`src/rtl/cam_pkg.sv`:
```
// Shared constants and FSM encoding for the camera capture path and the
// ping-pong buffer reader that consumes its frames.
package cam_pkg;

    localparam int IMG_W        = 480;
    localparam int IMG_H        = 272;
    localparam int TOTAL_PIXELS = IMG_W * IMG_H;
    localparam int ADDR_W       = 17;

    typedef enum logic [1:0] {
        S_IDLE = 2'b00,
        S_CAPT = 2'b01,
        S_DROP = 2'b10
    } state_t;

endpackage

```
`src/rtl/cam_pix_pack.sv`:
```
// Byte-pair packer: latches the high byte, then issues one registered
// RGB565 write (enable, address, data) one cycle after the low byte.
module cam_pix_pack
    import cam_pkg::*;
#(
    parameter int ADDR_BITS = ADDR_W
) (
    input  logic                 iClk,
    input  logic                 wRst,
    input  logic                 clr,
    input  logic                 byte_vld,
    input  logic [7:0]           byte_dt,
    input  logic                 wr_ok,
    input  logic [ADDR_BITS-1:0] pix_addr,
    output logic                 phase,
    output logic                 wr_en,
    output logic [ADDR_BITS-1:0] wr_addr,
    output logic [15:0]          wr_dt
);

    logic                 phase_r;
    logic [7:0]           hi_r;
    logic                 wr_en_r;
    logic [ADDR_BITS-1:0] wr_addr_r;
    logic [15:0]          wr_dt_r;
    logic                 pix_wr_s;

    // A pixel is written when the low byte arrives and the frame has room.
    always_comb begin
        pix_wr_s = byte_vld & phase_r & wr_ok;
    end

    // Byte phase, high-byte latch and the one-cycle write register.
    always_ff @(posedge iClk) begin
        if (wRst) begin
            phase_r   <= 1'b0;
            hi_r      <= 8'd0;
            wr_en_r   <= 1'b0;
            wr_addr_r <= '0;
            wr_dt_r   <= 16'd0;
        end else begin
            wr_en_r <= pix_wr_s;
            if (pix_wr_s) begin
                wr_addr_r <= pix_addr;
                wr_dt_r   <= {hi_r, byte_dt};
            end
            if (clr) begin
                phase_r <= 1'b0;
            end else if (byte_vld) begin
                if (!phase_r) begin
                    hi_r <= byte_dt;
                end
                phase_r <= ~phase_r;
            end
        end
    end

    assign phase   = phase_r;
    assign wr_en   = wr_en_r;
    assign wr_addr = wr_addr_r;
    assign wr_dt   = wr_dt_r;

endmodule

```
`src/rtl/cam_buf_wr.sv`:
```
// Camera capture stage: packs the byte stream into RGB565 pixels, writes
// whole frames into ping-pong buffer 0/1, and maintains the per-buffer full
// flags. Malformed frames are discarded; frames aimed at a full buffer are
// skipped.
module cam_buf_wr #(
    parameter int IMG_W  = cam_pkg::IMG_W,
    parameter int IMG_H  = cam_pkg::IMG_H,
    parameter int ADDR_W = cam_pkg::ADDR_W
) (
    input  logic              iClk,
    input  logic              wRst,
    input  logic              iCamVsync,
    input  logic              iCamHref,
    input  logic              iCamByteVld,
    input  logic [7:0]        iCamData,
    input  logic              iBuf0Rel,
    input  logic              iBuf1Rel,
    output logic              oWrEn,
    output logic [ADDR_W-1:0] oWrAddr,
    output logic [15:0]       oWrDt,
    output logic              oBufSel,
    output logic              oBuf0Full,
    output logic              oBuf1Full,
    output logic              oFrmDone,
    output logic              oFrmErr,
    output logic              oFrmDrop
);

    // Column and row counters saturate one past nominal so that overlong
    // lines or frames can never wrap back onto a legal value.
    localparam int                COL_W      = $clog2(IMG_W + 2);
    localparam int                ROW_W      = $clog2(IMG_H + 2);
    localparam logic [ADDR_W-1:0] PIX_LAST_L = ADDR_W'(IMG_W * IMG_H);
    localparam logic [COL_W-1:0]  COL_END_L  = COL_W'(IMG_W);
    localparam logic [COL_W-1:0]  COL_SAT_L  = COL_W'(IMG_W + 1);
    localparam logic [ROW_W-1:0]  ROW_END_L  = ROW_W'(IMG_H);
    localparam logic [ROW_W-1:0]  ROW_SAT_L  = ROW_W'(IMG_H + 1);

    cam_pkg::state_t   state_r;
    logic              vsync_d_r;
    logic              href_d_r;
    logic              next_sel_r;
    logic              buf_sel_r;
    logic              err_r;
    logic              buf0_full_r;
    logic              buf1_full_r;
    logic              done_r;
    logic              ferr_r;
    logic              drop_r;
    logic [ADDR_W-1:0] pix_cnt_r;
    logic [COL_W-1:0]  col_r;
    logic [ROW_W-1:0]  row_r;

    logic              vs_fall_s;
    logic              vs_rise_s;
    logic              hr_fall_s;
    logic              byte_s;
    logic              phase_s;
    logic              wr_ok_s;
    logic              pix_wr_s;
    logic              pix_ovf_s;
    logic              target_full_s;
    logic              capt_entry_s;
    logic              line_end_s;
    logic              line_bad_s;
    logic              pack_clr_s;
    logic              err_next_s;
    logic [ROW_W-1:0]  row_next_s;
    logic              commit_s;
    logic              commit_ev_s;
    logic              set0_s;
    logic              set1_s;

    // Sync edges, byte qualification and overflow guard.
    always_comb begin
        vs_fall_s     = vsync_d_r & ~iCamVsync;
        vs_rise_s     = ~vsync_d_r & iCamVsync;
        hr_fall_s     = href_d_r & ~iCamHref;
        byte_s        = (state_r == cam_pkg::S_CAPT) & iCamByteVld & iCamHref;
        wr_ok_s       = (pix_cnt_r != PIX_LAST_L);
        pix_wr_s      = byte_s & phase_s & wr_ok_s;
        pix_ovf_s     = byte_s & phase_s & ~wr_ok_s;
        target_full_s = next_sel_r ? buf1_full_r : buf0_full_r;
        capt_entry_s  = (state_r == cam_pkg::S_IDLE) & vs_fall_s & ~target_full_s;
        line_end_s    = (state_r == cam_pkg::S_CAPT) & hr_fall_s;
        line_bad_s    = (col_r != COL_END_L) | phase_s;
        pack_clr_s    = capt_entry_s | line_end_s;
    end

    // Error and row state after this cycle's byte and line end, so that a
    // VSYNC rise in the same cycle judges the frame on its final contents.
    always_comb begin
        err_next_s = err_r | pix_ovf_s;
        row_next_s = row_r;
        if (line_end_s) begin
            err_next_s = err_r | pix_ovf_s | line_bad_s;
            if (row_r == ROW_SAT_L) begin
                row_next_s = row_r;
            end else begin
                row_next_s = row_r + ROW_W'(1);
            end
        end else begin
            row_next_s = row_r;
        end
        commit_s    = (row_next_s == ROW_END_L) & ~err_next_s;
        commit_ev_s = (state_r == cam_pkg::S_CAPT) & vs_rise_s & commit_s;
        set0_s      = commit_ev_s & ~buf_sel_r;
        set1_s      = commit_ev_s & buf_sel_r;
    end

    // Delayed sync copies for edge detection.
    always_ff @(posedge iClk) begin
        if (wRst) begin
            vsync_d_r <= 1'b0;
            href_d_r  <= 1'b0;
        end else begin
            vsync_d_r <= iCamVsync;
            href_d_r  <= iCamHref;
        end
    end

    // Capture FSM with frame counters and the done/error/drop pulses.
    always_ff @(posedge iClk) begin
        if (wRst) begin
            state_r    <= cam_pkg::S_IDLE;
            next_sel_r <= 1'b0;
            buf_sel_r  <= 1'b0;
            err_r      <= 1'b0;
            pix_cnt_r  <= '0;
            col_r      <= '0;
            row_r      <= '0;
            done_r     <= 1'b0;
            ferr_r     <= 1'b0;
            drop_r     <= 1'b0;
        end else begin
            done_r <= 1'b0;
            ferr_r <= 1'b0;
            drop_r <= 1'b0;
            case (state_r)
                cam_pkg::S_IDLE: begin
                    if (vs_fall_s) begin
                        if (target_full_s) begin
                            state_r <= cam_pkg::S_DROP;
                        end else begin
                            state_r   <= cam_pkg::S_CAPT;
                            buf_sel_r <= next_sel_r;
                            pix_cnt_r <= '0;
                            col_r     <= '0;
                            row_r     <= '0;
                            err_r     <= 1'b0;
                        end
                    end
                end
                cam_pkg::S_CAPT: begin
                    if (pix_wr_s) begin
                        pix_cnt_r <= pix_cnt_r + ADDR_W'(1);
                        if (col_r != COL_SAT_L) begin
                            col_r <= col_r + COL_W'(1);
                        end
                    end
                    if (line_end_s) begin
                        col_r <= '0;
                    end
                    row_r <= row_next_s;
                    err_r <= err_next_s;
                    if (vs_rise_s) begin
                        state_r <= cam_pkg::S_IDLE;
                        if (commit_s) begin
                            done_r     <= 1'b1;
                            next_sel_r <= ~next_sel_r;
                        end else begin
                            ferr_r <= 1'b1;
                        end
                    end
                end
                cam_pkg::S_DROP: begin
                    if (vs_rise_s) begin
                        drop_r  <= 1'b1;
                        state_r <= cam_pkg::S_IDLE;
                    end
                end
                default: begin
                    state_r <= cam_pkg::S_IDLE;
                end
            endcase
        end
    end

    // Buffer full flags: commit sets, reader release clears, set wins.
    always_ff @(posedge iClk) begin
        if (wRst) begin
            buf0_full_r <= 1'b0;
            buf1_full_r <= 1'b0;
        end else begin
            if (set0_s) begin
                buf0_full_r <= 1'b1;
            end else if (iBuf0Rel) begin
                buf0_full_r <= 1'b0;
            end
            if (set1_s) begin
                buf1_full_r <= 1'b1;
            end else if (iBuf1Rel) begin
                buf1_full_r <= 1'b0;
            end
        end
    end

    cam_pix_pack #(
        .ADDR_BITS (ADDR_W)
    ) u_pack (
        .iClk     (iClk),
        .wRst     (wRst),
        .clr      (pack_clr_s),
        .byte_vld (byte_s),
        .byte_dt  (iCamData),
        .wr_ok    (wr_ok_s),
        .pix_addr (pix_cnt_r),
        .phase    (phase_s),
        .wr_en    (oWrEn),
        .wr_addr  (oWrAddr),
        .wr_dt    (oWrDt)
    );

    assign oBufSel   = buf_sel_r;
    assign oBuf0Full = buf0_full_r;
    assign oBuf1Full = buf1_full_r;
    assign oFrmDone  = done_r;
    assign oFrmErr   = ferr_r;
    assign oFrmDrop  = drop_r;

endmodule

```
`config.mk`:
```
export PLATFORM = ihp-sg13g2
export DESIGN_NAME = cam_buf_wr
export DESIGN_NICKNAME = d
export VERILOG_FILES = /design/src/rtl/cam_pkg.sv /design/src/rtl/cam_pix_pack.sv /design/src/rtl/cam_buf_wr.sv
export SDC_FILE = /design/constraint.sdc
export NUM_CORES = 1
export LEC_CHECK = 0
export ABC_AREA = 0
export BUFFER_PORTS_ARGS = -buffer_cell sg13g2_buf_2
export CORE_UTILIZATION = 32
export CTS_CLUSTER_DIAMETER = 150
export CTS_CLUSTER_SIZE = 5
export DETAILED_ROUTE_END_ITERATION = 16
export GPL_TIMING_DRIVEN = 0
export PLACE_DENSITY = 0.55
export SLEW_MARGIN = 20
export SYNTH_ARGS = -nofsm -noshare
export SYNTH_HDL_FRONTEND = slang
export SYNTH_HIERARCHICAL = 1
export SYNTH_SLANG_ARGS = --single-unit
export TNS_END_PERCENT = 1
```
`constraint.sdc`:
```
create_clock -name iClk -period 1.5 [get_ports iClk]
set_input_delay 0.3 -clock iClk [delete_from_list [all_inputs] [get_ports iClk]]
set_output_delay 0.3 -clock iClk [all_outputs]
set_load 0.02 [all_outputs]
```
* Yosys cells after proc, flatten, opt, wreduce, memory -nomap -nowiden *
Index checks and enable logic that the tools add are counted.

storage, ports and cells
  logic and storage cells = 112
  register bits after elaboration = 90
  memories = 0
  output and inout bits = 40
  bits in read-only memories = 0
  bits in writable memories = 0
  bits in latches = 0
  input port bits = 15

operators by class
  shifts and indexed selects = 0
  multiply operators = 0
  reduce and logical (&&, ||, !) cells = 15
  bitwise logic cells = 33
  add/subtract/negate cells = 3
  mux-type cells = 29
  divide/modulo/power cells = 0
  equal/unequal tests = 13
  magnitude comparators = 0

operators with widths
  kind                                                             count
  9-bit 2-to-1 mux                                                 7
  17-bit 2-to-1 mux                                                3
  9-bit one-hot mux with 2 select lines                            2
  17-bit one-hot mux with 2 select lines                           1
  9-bit by 1-bit adder with 9-bit output, second input constant    2
  9-bit equality test, second input constant                       2
  9-bit != test, second input constant                             2
  17-bit by 1-bit adder with 17-bit output, second input constant  1
  17-bit != test, second input constant                            1
  1-bit bitwise AND                                                16
  1-bit inverter                                                   13
  3-bit AND reduction                                              4
  1-bit 2-to-1 mux                                                 11
  2-bit 2-to-1 mux                                                 3
  3-bit by 2-bit != test with 1-bit output, second input constant  2
  2-bit nonzero test                                               3
  2-bit OR reduction                                               3
  5-bit AND reduction                                              1
  2-bit by 1-bit != test with 1-bit output, second input constant  2
  2-bit != test, second input constant                             2
  1-bit bitwise OR                                                 4
  2-bit one-hot mux with 2 select lines                            1
  4-bit AND reduction                                              1
  3-bit OR reduction                                               1
  5 further kinds                                                  5

* Logic depth before layout (Yosys ltp) *
Gate-level depths: netlist (run 1).

  depth after elaboration = 13
  mapped depth = 8
  gate-level depth less buffers = 6

* By module *
Netlist (run 1), hierarchy kept.

modules (own cells, without submodules)
  module        instances  area an instance (um^2)  cells an instance  seq. area each (um^2)
  cam_buf_wr    1          4506.8                   268                2302.5
  cam_pix_pack  1          3427.4                   188                2106.5

* Worst setup path before layout (run 1) *
Ideal clock, no wire load.

  path kind = input to register
  start point = in iCamHref
  end point = reg buf0_full_r (netlist: oBuf0Full)
  arrival = 1.243 ns
  path buffers = 0
  setup time = 0.131 ns
  slack = 0.126 ns
  stages = 6
  data required time = 1.369 ns
  path through = nand2b_1 nor4_2 mux2_1 nor3_1 nand3_1 o21ai_1

between the ends
  word-level cells in the longest chain between the ends = 11

ends and longest elaborated chain
  what                                                    RTL line                            RTL
  from (decl)                                             cam_buf_wr.sv:13                    input logic iCamHref,
  1-bit bitwise AND                                       cam_buf_wr.sv:79                    byte_s = (state_r == cam_pkg::S_CAPT) & iCamByteVld & iCamHref;
  1-bit bitwise AND (2 in series)                         cam_buf_wr.sv:82                    pix_ovf_s = byte_s & phase_s & ~wr_ok_s;
  1-bit bitwise OR                                        cam_buf_wr.sv:93, cam_buf_wr.sv:96
  1-bit bitwise OR                                        cam_buf_wr.sv:96                    err_next_s = err_r | pix_ovf_s | line_bad_s;
  1-bit 2-to-1 mux                                        cam_buf_wr.sv:95                    if (line_end_s) begin
  1-bit inverter                                          cam_buf_wr.sv:105                   commit_s = (row_next_s == ROW_END_L) & ~err_next_s;
  1-bit bitwise AND (*)                                   cam_buf_wr.sv:105
  1-bit bitwise AND (*)                                   cam_buf_wr.sv:106                   commit_ev_s = (state_r == cam_pkg::S_CAPT) & vs_rise_s & commit_s;
  1-bit bitwise AND (*)                                   cam_buf_wr.sv:107                   set0_s = commit_ev_s & ~buf_sel_r;
  1-bit 2-to-1 mux or 2-bit nonzero test (tied branches)  --
  to (signal assigned)                                    cam_buf_wr.sv:192                   buf0_full_r <= 1'b0;
  to (signal assigned)                                    cam_buf_wr.sv:196                   buf0_full_r <= 1'b1;
  to (signal assigned)                                    cam_buf_wr.sv:198                   buf0_full_r <= 1'b0;
  to (decl)                                               cam_buf_wr.sv:45                    logic buf0_full_r;

Mark *: on every way between the ends. The rest lies on a longest branch, timed or not.
A chain may end at the register's enable or synchronous reset.

* Final worst setup path (run 1) *
  start point = reg next_sel_r
  end point = reg pix_cnt_r[13]

between the ends
  word-level cells in the longest chain between the ends = 3

ends and longest elaborated chain
  what                           RTL line           RTL
  from (decl)                    cam_buf_wr.sv:42   logic next_sel_r;
  from (signal assigned)         cam_buf_wr.sv:170  next_sel_r <= ~next_sel_r;
  1-bit 2-to-1 mux               cam_buf_wr.sv:83   target_full_s = next_sel_r ? buf1_full_r : buf0_full_r;
  2-bit != test (no line)        --
  4-bit AND reduction (no line)  --
  to (signal assigned)           cam_buf_wr.sv:156  pix_cnt_r <= pix_cnt_r + ADDR_W'(1);
  to (decl)                      cam_buf_wr.sv:50   logic [ADDR_W-1:0] pix_cnt_r;

Every way passes these cells.

==> flow_metrics.tcl, run 1 <==
set metrics [dict create \
    status "finished, violations left" \
    violations "max-fanout violations" \
    rsz0062_at_grt "true" \
    cts.sinks 90 \
    dr_total_vias 3441 \
    ys_seq_elements 90 \
    antenna_found_initial 0 \
    antenna_cells 0 \
    area_growth_pct 28.20 \
    slew_headroom_pct 84.09 \
    cts.clk_slew.worst_paths_ns 0.03 \
    drt_iter0_markers 179 \
    fin_crit_ns 1.416 \
    tapCellCount 0 \
    ant_nets 0 \
    globalplace.congestion 0.4500 \
    avgRoutedWirePerCell_um 22.12 \
    critical_path_class "reg2reg" \
    ys_types 36 \
    leakage_nw 935.9 \
    tns_ns 0 \
    power_frac_seq_pct 56.9 \
    fin_crit_sh_pct 94.42 \
    cts-buffers-inserted 17 \
    powerDensity_nw_per_um2 563.3 \
    overflow 0 \
    switching_power_mw 0.8248 \
    hpwl_um 10930 \
    clock_power_share_pct 40.9 \
    max_slew.worst_pin.slew_ns 0.3990 \
    cp.required_ns 1.67 \
    initial_utilization_pct 32.62 \
    vias_per_cell 5.310 \
    seq_area_sq_um 4414 \
    final_nets 659 \
    final_max_slew_viol_count 0 \
    htreeDepth 4 \
    endpoint_kind "flip-flop" \
    max_stage_delay_ns 0.20 \
    drtPass1Iterations 4 \
    critical_path.max_fanout 8 \
    drive_above_1_share_pct 18.21 \
    grt_pass1_wl_um 22890 \
    port_buffers 54 \
    fp-row-count 41 \
    wl_um 14330 \
    multiInputGateArea_sq_um 3221 \
    fp.dieW_um 192.5 \
    yosys_warnings 4 \
    topRoutingLayerUsed "Metal4" \
    timing_hold_violations_final 0 \
    cellInternalPower_mw 4.903 \
    cts_tree "done" \
    mostFrequentLayoutCells "tiehi (90), dfrbpq_1 (87), nand2_1 (84)" \
    wl_metal2_um 8152 \
    drv_cap 0 \
    arrival_ns 1.59 \
    p_comb_share_pct 2.2 \
    drc_errors 0 \
    final_common_cell "tiehi" \
    path_common_cell "buf_8" \
    worst_slack_ns 0.08364 \
    clockRootBuffer "buf_8" \
    clockBufferDepth 2 \
    skew_ns 0.004075 \
    ys_seq_area_share_pct 55.57 \
    grt_pass1_vias 3617 \
    syn-cell-area_sq_um 7934 \
    track_usage_pct 5.368 \
    dpl_worst_slack_ns -0.2888 \
    switching_share_pct 14.40 \
    core_area_sq_um 24330 \
    grt_max_degree 17 \
    setup_viol 0 \
    cp_slowest_cell "dfrbpq_2" \
    drv_fanout 1 \
    path_cells "mux2_1, or4_1, buf_2, buf_8, a21oi_2, buf_8, buf_8, nand4_1, xor2_1, nor2_1" \
    boundaryPins 55 \
    ir_worst_vdd_mv 12.71 \
    postSynthAreaPerCell_sq_um 17.40 \
    synthCells 456 \
    dieArea_sq_um 37040 \
    start_kind "flip-flop" \
    fp.dieH_um 192.5 \
    fmax_mhz 706.0 \
    p_total_mw 5.729 \
    nFillCells 1508 \
    wl_metal3_um 6050 \
    clkLatencyLatePin_ns 0.30 \
    metal4_length_um 129 \
    hold_path_class "in2reg" \
]
[synth_stat cells, drive strengths merged]
library cell   n  share of area [%]
or2            1               0.11
xor2          15                2.7
dfrbpq        90                 56
a221oi         2               0.37
nor2          32                3.0
nand3         17                1.9
inv           12               0.89
xnor2          4               0.73
mux2          13                3.0
and4           5               0.94
nor4          11                1.6
nand2         86                7.9
or3            3               0.48
nor2b         23                2.7
or4            2               0.37
o21ai         11                1.3
nand3b         4               0.64
nand2b         9                1.0
nand4          9                1.2
a22oi          4               0.55
and2           8               0.91
buf           21                3.2
nor3          14                1.7
and3           6               0.96
tiehi          2               0.18
a21oi         52                6.1
[path summary, 6_finish.rpt]
path                            end  slack (ns)  cells after the start         startpoint
setup / recovery      pix_cnt_r[13]        0.08                     10         next_sel_r
hold / removal            vsync_d_r        0.17                      2          iCamVsync
setup reg to reg      pix_cnt_r[13]        0.08                     10         next_sel_r
hold reg to reg   u_pack/wr_addr[7]        0.29                      2  u_pack/wr_addr[7]
[cell type report]
cell class,instances,share of cell area [%]
Buffer,21,2.658
Clock buffer,17,7.367
Clock inverter,6,0.3211
Inverter,12,0.6957
Multi-Input combinational cell,331,31.66
Sequential cell,90,43.40
Tie cell,90,6.422
Timing Repair Buffer,81,7.474
[timing repair]
action | in CTS | in global routing
hold buffers | 0 | 0
resized for setup | 15 | 17
setup buffers | 5 | 3
endpoints found under the setup margin | 57 | 63
pin swaps | 7 | 5
[logic make-up after synthesis]
logic type                after synthesis  synth area share [%]
and+or+nand+nor                       230                 25.47
DFF                                    90                 55.57
AOI/OAI and AO/OA                      69                 8.253
buffers and inverters                  33                 4.048
xor gates and xnor gates               19                 3.476
muxes                                  13                 2.996
other                                   2                0.1829
[layer usage]
| layer | vias to the layer above | track usage (%) |
|---|---|---|
| Metal5 | - | 0 |
| Metal4 | 0 | 0 |
| Metal3 | 28 | 8.480 |
| Metal2 | 1498 | 13.50 |
| Metal1 | 1915 | - |
[state kept, by name (all words and copies together) (netlist names), 2 cells and up]
name,flops
pix_cnt_r,17
u_pack/wr_addr,17
u_pack/wr_dt,16
col_r,9
row_r,9
u_pack/hi_r,8
state_r,2
[critical path: cells and delay by family (launching register included)]
family	cells	cell delay [ns]
DFF	1	0.20
AOI/OAI and AO/OA	1	0.09
xor gates and xnor gates	1	0.13
and+or+nand+nor	3	0.32
muxes	1	0.18
buffers and inverters	4	0.36
[stage by stage]
step | hold slack (ns) | std cells | utilization, % | cell area [sq um]
finish | 0.1692 | 648 | 41.81 | 10170
CTS | 0.1522 | 645 | 41.38 | 10070
detailed placement | 0.2868 | 617 | 37.82 | 9201
floorplan | 0.2685 | 544 | - | 8573
global placement | 0.2809 | 598 | 37.26 | 9063
global route | 0.1475 | 648 | 41.81 | 10170
[power groups by stage]
stage                     clock [mW]  sequential (mW)  combinational (mW)
after floorplan                    0             3.29              0.0766
after global placement             0             3.29               0.113
after detailed placement           0             3.29               0.121
after CTS                       2.40             3.26               0.124
after global routing            2.50             3.26               0.145
final                           2.34             3.26               0.127
Note: power is estimated with default switching activity, not from simulation.
==> inputs of run 2 (changes only) <==
--- a/config.mk
+++ b/config.mk
@@ -12,6 +12,7 @@
 export CTS_CLUSTER_SIZE = 5
 export DETAILED_ROUTE_END_ITERATION = 16
 export GPL_TIMING_DRIVEN = 0
+export MAX_ROUTING_LAYER = Metal4
 export PLACE_DENSITY = 0.55
 export SLEW_MARGIN = 20
 export SYNTH_ARGS = -nofsm -noshare
==> run 2 against run 1 <==
  * The run still ends with max-fanout violations unresolved
  * Largest power group unchanged
  * Critical path type unchanged
  * Cell area hardly changed
  * Non-clock buffer count is the same
  * Clock-buffer cell count did not move
  * Highest routed layer unchanged
  * Sequential share of layout area about the same
==> flow_metrics.tcl, run 2 (synthesis results as in run 1) <==
set metrics [dict create \
    track_usage_pct 7.437 \
    fmax_mhz 700.5 \
    status "finished, violations left" \
    slew_headroom_pct 83.98 \
    port_buffers 54 \
    antenna_cells 0 \
    leakage_nw 936.0 \
    ir_worst_vdd_mv 12.71 \
    final_max_slew_viol_count 0 \
    globalplace.congestion 0.5521 \
    path_cells "mux2_1, or4_1, buf_2, buf_8, a21oi_2, buf_8, buf_8, nand4_1, xor2_1, nor2_1" \
    switching_share_pct 14.41 \
    hpwl_um 10930 \
    dpl_worst_slack_ns -0.2888 \
    p_comb_share_pct 2.2 \
    skew_ns 0.004076 \
    nFillCells 1507 \
    drv_cap 0 \
    worst_slack_ns 0.07236 \
    setup_viol 0 \
    hold_path_class "in2reg" \
    drt_iter0_markers 200 \
    placedCellCount 617 \
    cts-buffers-inserted 17 \
    critical_path.max_fanout 8 \
    fp.dieW_um 192.5 \
    core_area_sq_um 24330 \
    cts.sinks 90 \
    antenna_found_initial 0 \
    critical_path_class "reg2reg" \
    min_from "iCamVsync" \
    max_stage_delay_ns 0.20 \
    vias_per_cell 5.312 \
    cp_slowest_cell "dfrbpq_2" \
    violations "max-fanout violations" \
    drc_errors 0 \
    cts.clk_slew.worst_paths_ns 0.03 \
    stdcell_count 648 \
    grt_pass1_vias 3643 \
    htreeDepth 4 \
    fp-row-count 41 \
    arrival_ns 1.60 \
    cellInternalPower_mw 4.904 \
    power_frac_seq_pct 56.9 \
    clockBufferDepth 2 \
    max_slew.worst_pin.slew_ns 0.4016 \
    path_common_cell "buf_8" \
    drtPass1Iterations 4 \
    drv_fanout 1 \
    dr_total_vias 3442 \
    ant_nets 0 \
    fin_crit_ns 1.428 \
    clock_power_share_pct 40.9 \
    grt_pass1_wl_um 22900 \
    multiInputGateArea_sq_um 3221 \
    wl_um 14340 \
    seq_area_sq_um 4414 \
    overflow 0 \
    initial_utilization_pct 32.62 \
    powerDensity_nw_per_um2 563.3 \
    timing_hold_violations_final 0 \
    boundaryPins 55 \
    avgRoutedWirePerCell_um 22.13 \
    cts_tree "done" \
    dieArea_sq_um 37040 \
    mostFrequentLayoutCells "tiehi (90), dfrbpq_1 (87), nand2_1 (84)" \
    area_growth_pct 28.22 \
    tapCellCount 0 \
    final_nets 659 \
    drive_above_1_share_pct 18.36 \
    start_kind "flip-flop" \
    final_common_cell "tiehi" \
    final_area_sq_um 10170 \
    fin_crit_sh_pct 95.18 \
    rr_startpoint "next_sel_r" \
    endpoint_kind "flip-flop" \
    clockRootBuffer "buf_8" \
    grt_max_degree 17 \
    switching_power_mw 0.8260 \
    rsz0062_at_grt "true" \
    ff2ff_setup_slack_ns 0.07 \
    fp.dieH_um 192.5 \
    cp.required_ns 1.67 \
    crit_start "next_sel_r" \
    post_dp_cell_area_sq_um 9201 \
    clkLatencyLatePin_ns 0.30 \
]
==> run 2: cell types whose count changed in the layout (fill, tap and decap cells not counted) <==
cell | previous run | this run
buf_1 | 21 | 20
buf_2 | 68 | 69
==> run 2: repair_timing <==
item,4_1_cts,5_1_grt
setup endpoints to repair,57,63
resized for setup,15,18
pin swaps,7,7
hold buffers,0,0
setup buffers,5,3
==> run 2: routing by layer <==
layer	part of all wire [%]	vias to the layer above	GRT usage, %	wire length [um]
Metal1	-	1911	-	-
Metal2	57	1500	13.56	8241
Metal3	42	31	8.461	6013
Metal4	0.58	0	0	83
Metal5	0	-	-	0
==> run 2: final cells by class <==
type	instances	area share, %
Clock inverter	6	0.3210
Buffer	21	2.657
Multi-Input combinational cell	331	31.66
Timing Repair Buffer	81	7.491
Sequential cell	90	43.39
Tie cell	90	6.421
Clock buffer	17	7.366
Inverter	12	0.6956
==> run 2: metrics by stage <==
| step | hold WS (ns) | power (mW) | util [%] | setup TNS, ns |
|---|---|---|---|---|
| final | 0.1684 | 5.731 | 41.82 | 0 |
| after global placement | 0.2809 | 3.402 | 37.26 | -0.9070 |
| after CTS | 0.1522 | 5.779 | 41.38 | 0 |
| after detailed placement | 0.2868 | 3.410 | 37.82 | -8.972 |
| after floorplan | 0.2685 | 3.365 | - | 0 |
| after global routing | 0.1482 | 5.905 | 41.82 | -0.06179 |
==> run 2: power groups by stage <==
stage / clock network (mW) / registers [mW] / logic, mW
final: 2.34 / 3.26 / 0.127
after global routing: 2.50 / 3.26 / 0.145
after CTS: 2.40 / 3.26 / 0.124
after detailed placement: 0 / 3.29 / 0.121
after global placement: 0 / 3.29 / 0.113
after floorplan: 0 / 3.29 / 0.0766
==> run 2: worst max-delay path: cells and delay by family (launching register included) <==
family | cells | cell delay [ns]
AOI/OAI and AO/OA | 1 | 0.08
xor gates and xnor gates | 1 | 0.13
buffers and inverters | 4 | 0.36
DFF | 1 | 0.20
muxes | 1 | 0.18
and+or+nand+nor | 3 | 0.35
==> run 2: worst paths after layout <==
| path | cells after the start | end |
|---|---|---|
| worst max-delay path | 10 | pix_cnt_r[13] |
| worst min-delay path | 2 | vsync_d_r |
| worst max register to register | 10 | pix_cnt_r[13] |
| worst min register to register | 2 | u_pack/wr_addr[7] |
==> inputs of run 3 (changes only) <==
--- a/config.mk
+++ b/config.mk
@@ -7,6 +7,7 @@
 export LEC_CHECK = 0
 export ABC_AREA = 0
 export BUFFER_PORTS_ARGS = -buffer_cell sg13g2_buf_2
+export CORE_MARGIN = 20
 export CORE_UTILIZATION = 32
 export CTS_CLUSTER_DIAMETER = 150
 export CTS_CLUSTER_SIZE = 5
@@ -14,6 +15,7 @@
 export GPL_TIMING_DRIVEN = 0
 export MAX_ROUTING_LAYER = Metal4
 export PLACE_DENSITY = 0.55
+export REMOVE_ABC_BUFFERS = 1
 export SLEW_MARGIN = 20
 export SYNTH_ARGS = -nofsm -noshare
 export SYNTH_HDL_FRONTEND = slang
==> run 3 against run 2 <==
  * The run still ends with max-fanout violations unresolved
  * Final cell count grew 0.77%
  * Clock-buffer cell count is the same
  * Global-route usage shrank 0.58 points
  * Non-clock buffer count grew 5
  * Critical endpoint is now oBuf1Full
  * Largest cell class unchanged
==> flow_metrics.tcl, run 3 (synthesis results as in run 1) <==
set metrics [dict create \
    wl_metal2_um 7650 \
    start_kind "flip-flop" \
    cts.clk_slew.worst_paths_ns 0.03 \
    avgRoutedWirePerCell_um 21.51 \
    post_dp_cell_area_sq_um 9045 \
    placedCellCount 609 \
    tapCellCount 0 \
    clock_power_share_pct 40.9 \
    violations "max-fanout violations" \
    endpoint_kind "flip-flop" \
    clkLatencyLatePin_ns 0.31 \
    min_path_cells 2 \
    ant_nets 0 \
    drv_fanout 1 \
    drive_above_1_share_pct 16.85 \
    timing_hold_violations_final 0 \
    fp-row-count 40 \
    hold_path_class "in2reg" \
    metal4_length_um 148 \
    cts-buffers-inserted 17 \
    wl_metal3_um 6248 \
    slew_headroom_pct 82.46 \
    initial_utilization_pct 33.43 \
    dieArea_sq_um 38990 \
    vias_per_cell 5.337 \
    fin_crit_sh_pct 96.52 \
    final_max_slew_viol_count 0 \
    cts_tree "done" \
    drtPass1Iterations 4 \
    grt_max_degree 17 \
    wl_um 14050 \
    grt_pass1_vias 3642 \
    fp.dieH_um 197.5 \
    rsz0062_at_grt "true" \
    final_nets 664 \
    antenna_cells 0 \
    drv_cap 0 \
    ir_worst_vdd_mv 9.803 \
    switching_power_mw 0.8274 \
    critical_path.max_fanout 6 \
    worst_slack_ns 0.05225 \
    antenna_found_initial 0 \
    dr_total_vias 3485 \
    cts.sinks 90 \
    area_growth_pct 27.65 \
    critical_path_class "reg2reg" \
    boundaryPins 55 \
    max_slew.worst_pin.slew_ns 0.4399 \
    hpwl_um 10670 \
    final_area_sq_um 10130 \
    dpl_worst_slack_ns -0.2779 \
    track_usage_pct 6.859 \
    setup_viol 0 \
    grt_pass1_wl_um 22510 \
    htreeDepth 4 \
    fin_crit_ns 1.448 \
    fp.dieW_um 197.5 \
    core_area_sq_um 23730 \
    overflow 0 \
    hold_slack_ns 0.1556 \
    cellInternalPower_mw 4.905 \
    globalplace.congestion 0.6222 \
    fmax_mhz 690.7 \
    port_buffers 54 \
    stdcell_count 653 \
    ff2ff_path_depth 6 \
    clockRootBuffer "buf_8" \
    switching_share_pct 14.43 \
    p_comb_share_pct 2.2 \
    arrival_ns 1.60 \
    drt_iter0_markers 103 \
    cp.required_ns 1.65 \
    status "finished, violations left" \
    power_frac_seq_pct 56.9 \
    mostFrequentLayoutCells "tiehi (90), nand2_1 (85), dfrbpq_1 (85)" \
    powerDensity_nw_per_um2 566.1 \
    skew_ns 0.02134 \
    final_common_cell "tiehi" \
    clockBufferDepth 2 \
    leakage_nw 897.3 \
    drc_errors 0 \
]
## run 3: what timing repair did
action | 4_1_cts | 5_1_grt
setup buffers | 2 | 19
gates cloned | 0 | 0
endpoints found under the setup margin | 61 | 58
pin swaps | 3 | 6
gates resized for setup | 18 | 22
hold buffers | 0 | 0
## run 3: path summary, 6_finish.rpt
kind,from,slack (ns),end
worst min register to register,u_pack/hi_r[0],0.29,u_pack/wr_dt[8]
worst max-delay path,row_r[1],0.05,oBuf1Full
worst min-delay path,iCamVsync,0.16,vsync_d_r
worst max register to register,row_r[1],0.05,oBuf1Full
## run 3: layer usage
| layer | GRT usage, % | part of all wire [%] | vias to the layer above |
|---|---|---|---|
| Metal1 | - | - | 1933 |
| Metal2 | 12.16 | 54 | 1514 |
| Metal3 | 8.067 | 44 | 38 |
| Metal4 | 0 | 1.1 | 0 |
| Metal5 | - | 0 | - |
## run 3: area by class of cell
| cell class | instances | area, sq um |
|---|---|---|
| timing repair buffer | 107 | 974.3 |
| clock inverter | 6 | 32.66 |
| clock buffer | 17 | 749.3 |
| sequential | 90 | 4418 |
| multi-input combinational | 331 | 3230 |
| fill | 1476 | 13600 |
| inverter | 12 | 70.76 |
| tie | 90 | 653.2 |
## run 3: critical path, stage by stage, from the launching register on
cell and delay (ns):
dfrbpq_1 0.23, nand4_1 0.20, nor4_2 0.23, mux2_1 0.22, nor3_1 0.14, nand3_1 0.17, o21ai_1 0.12
## run 3: metrics by stage
step	power [mW]	utilization (%)	TNS [ns]
3_3_place_gp	3.393	37.13	-34.12
5_1_grt	5.898	42.68	-0.4644
4_1_cts	5.777	41.73	-0.1652
6_report	5.733	42.68	0
3_5_place_dp	3.405	38.11	-5.485
2_1_floorplan	3.349	-	-3.628
## run 3: power by group through the flow
stage,Sequential (mW),Clock (mW),Combinational [mW]
after floorplan,3.29,0,0.0603
after CTS,3.26,2.40,0.118
final,3.26,2.35,0.126
after global placement,3.29,0,0.104
after detailed placement,3.29,0,0.116
after global routing,3.26,2.50,0.144
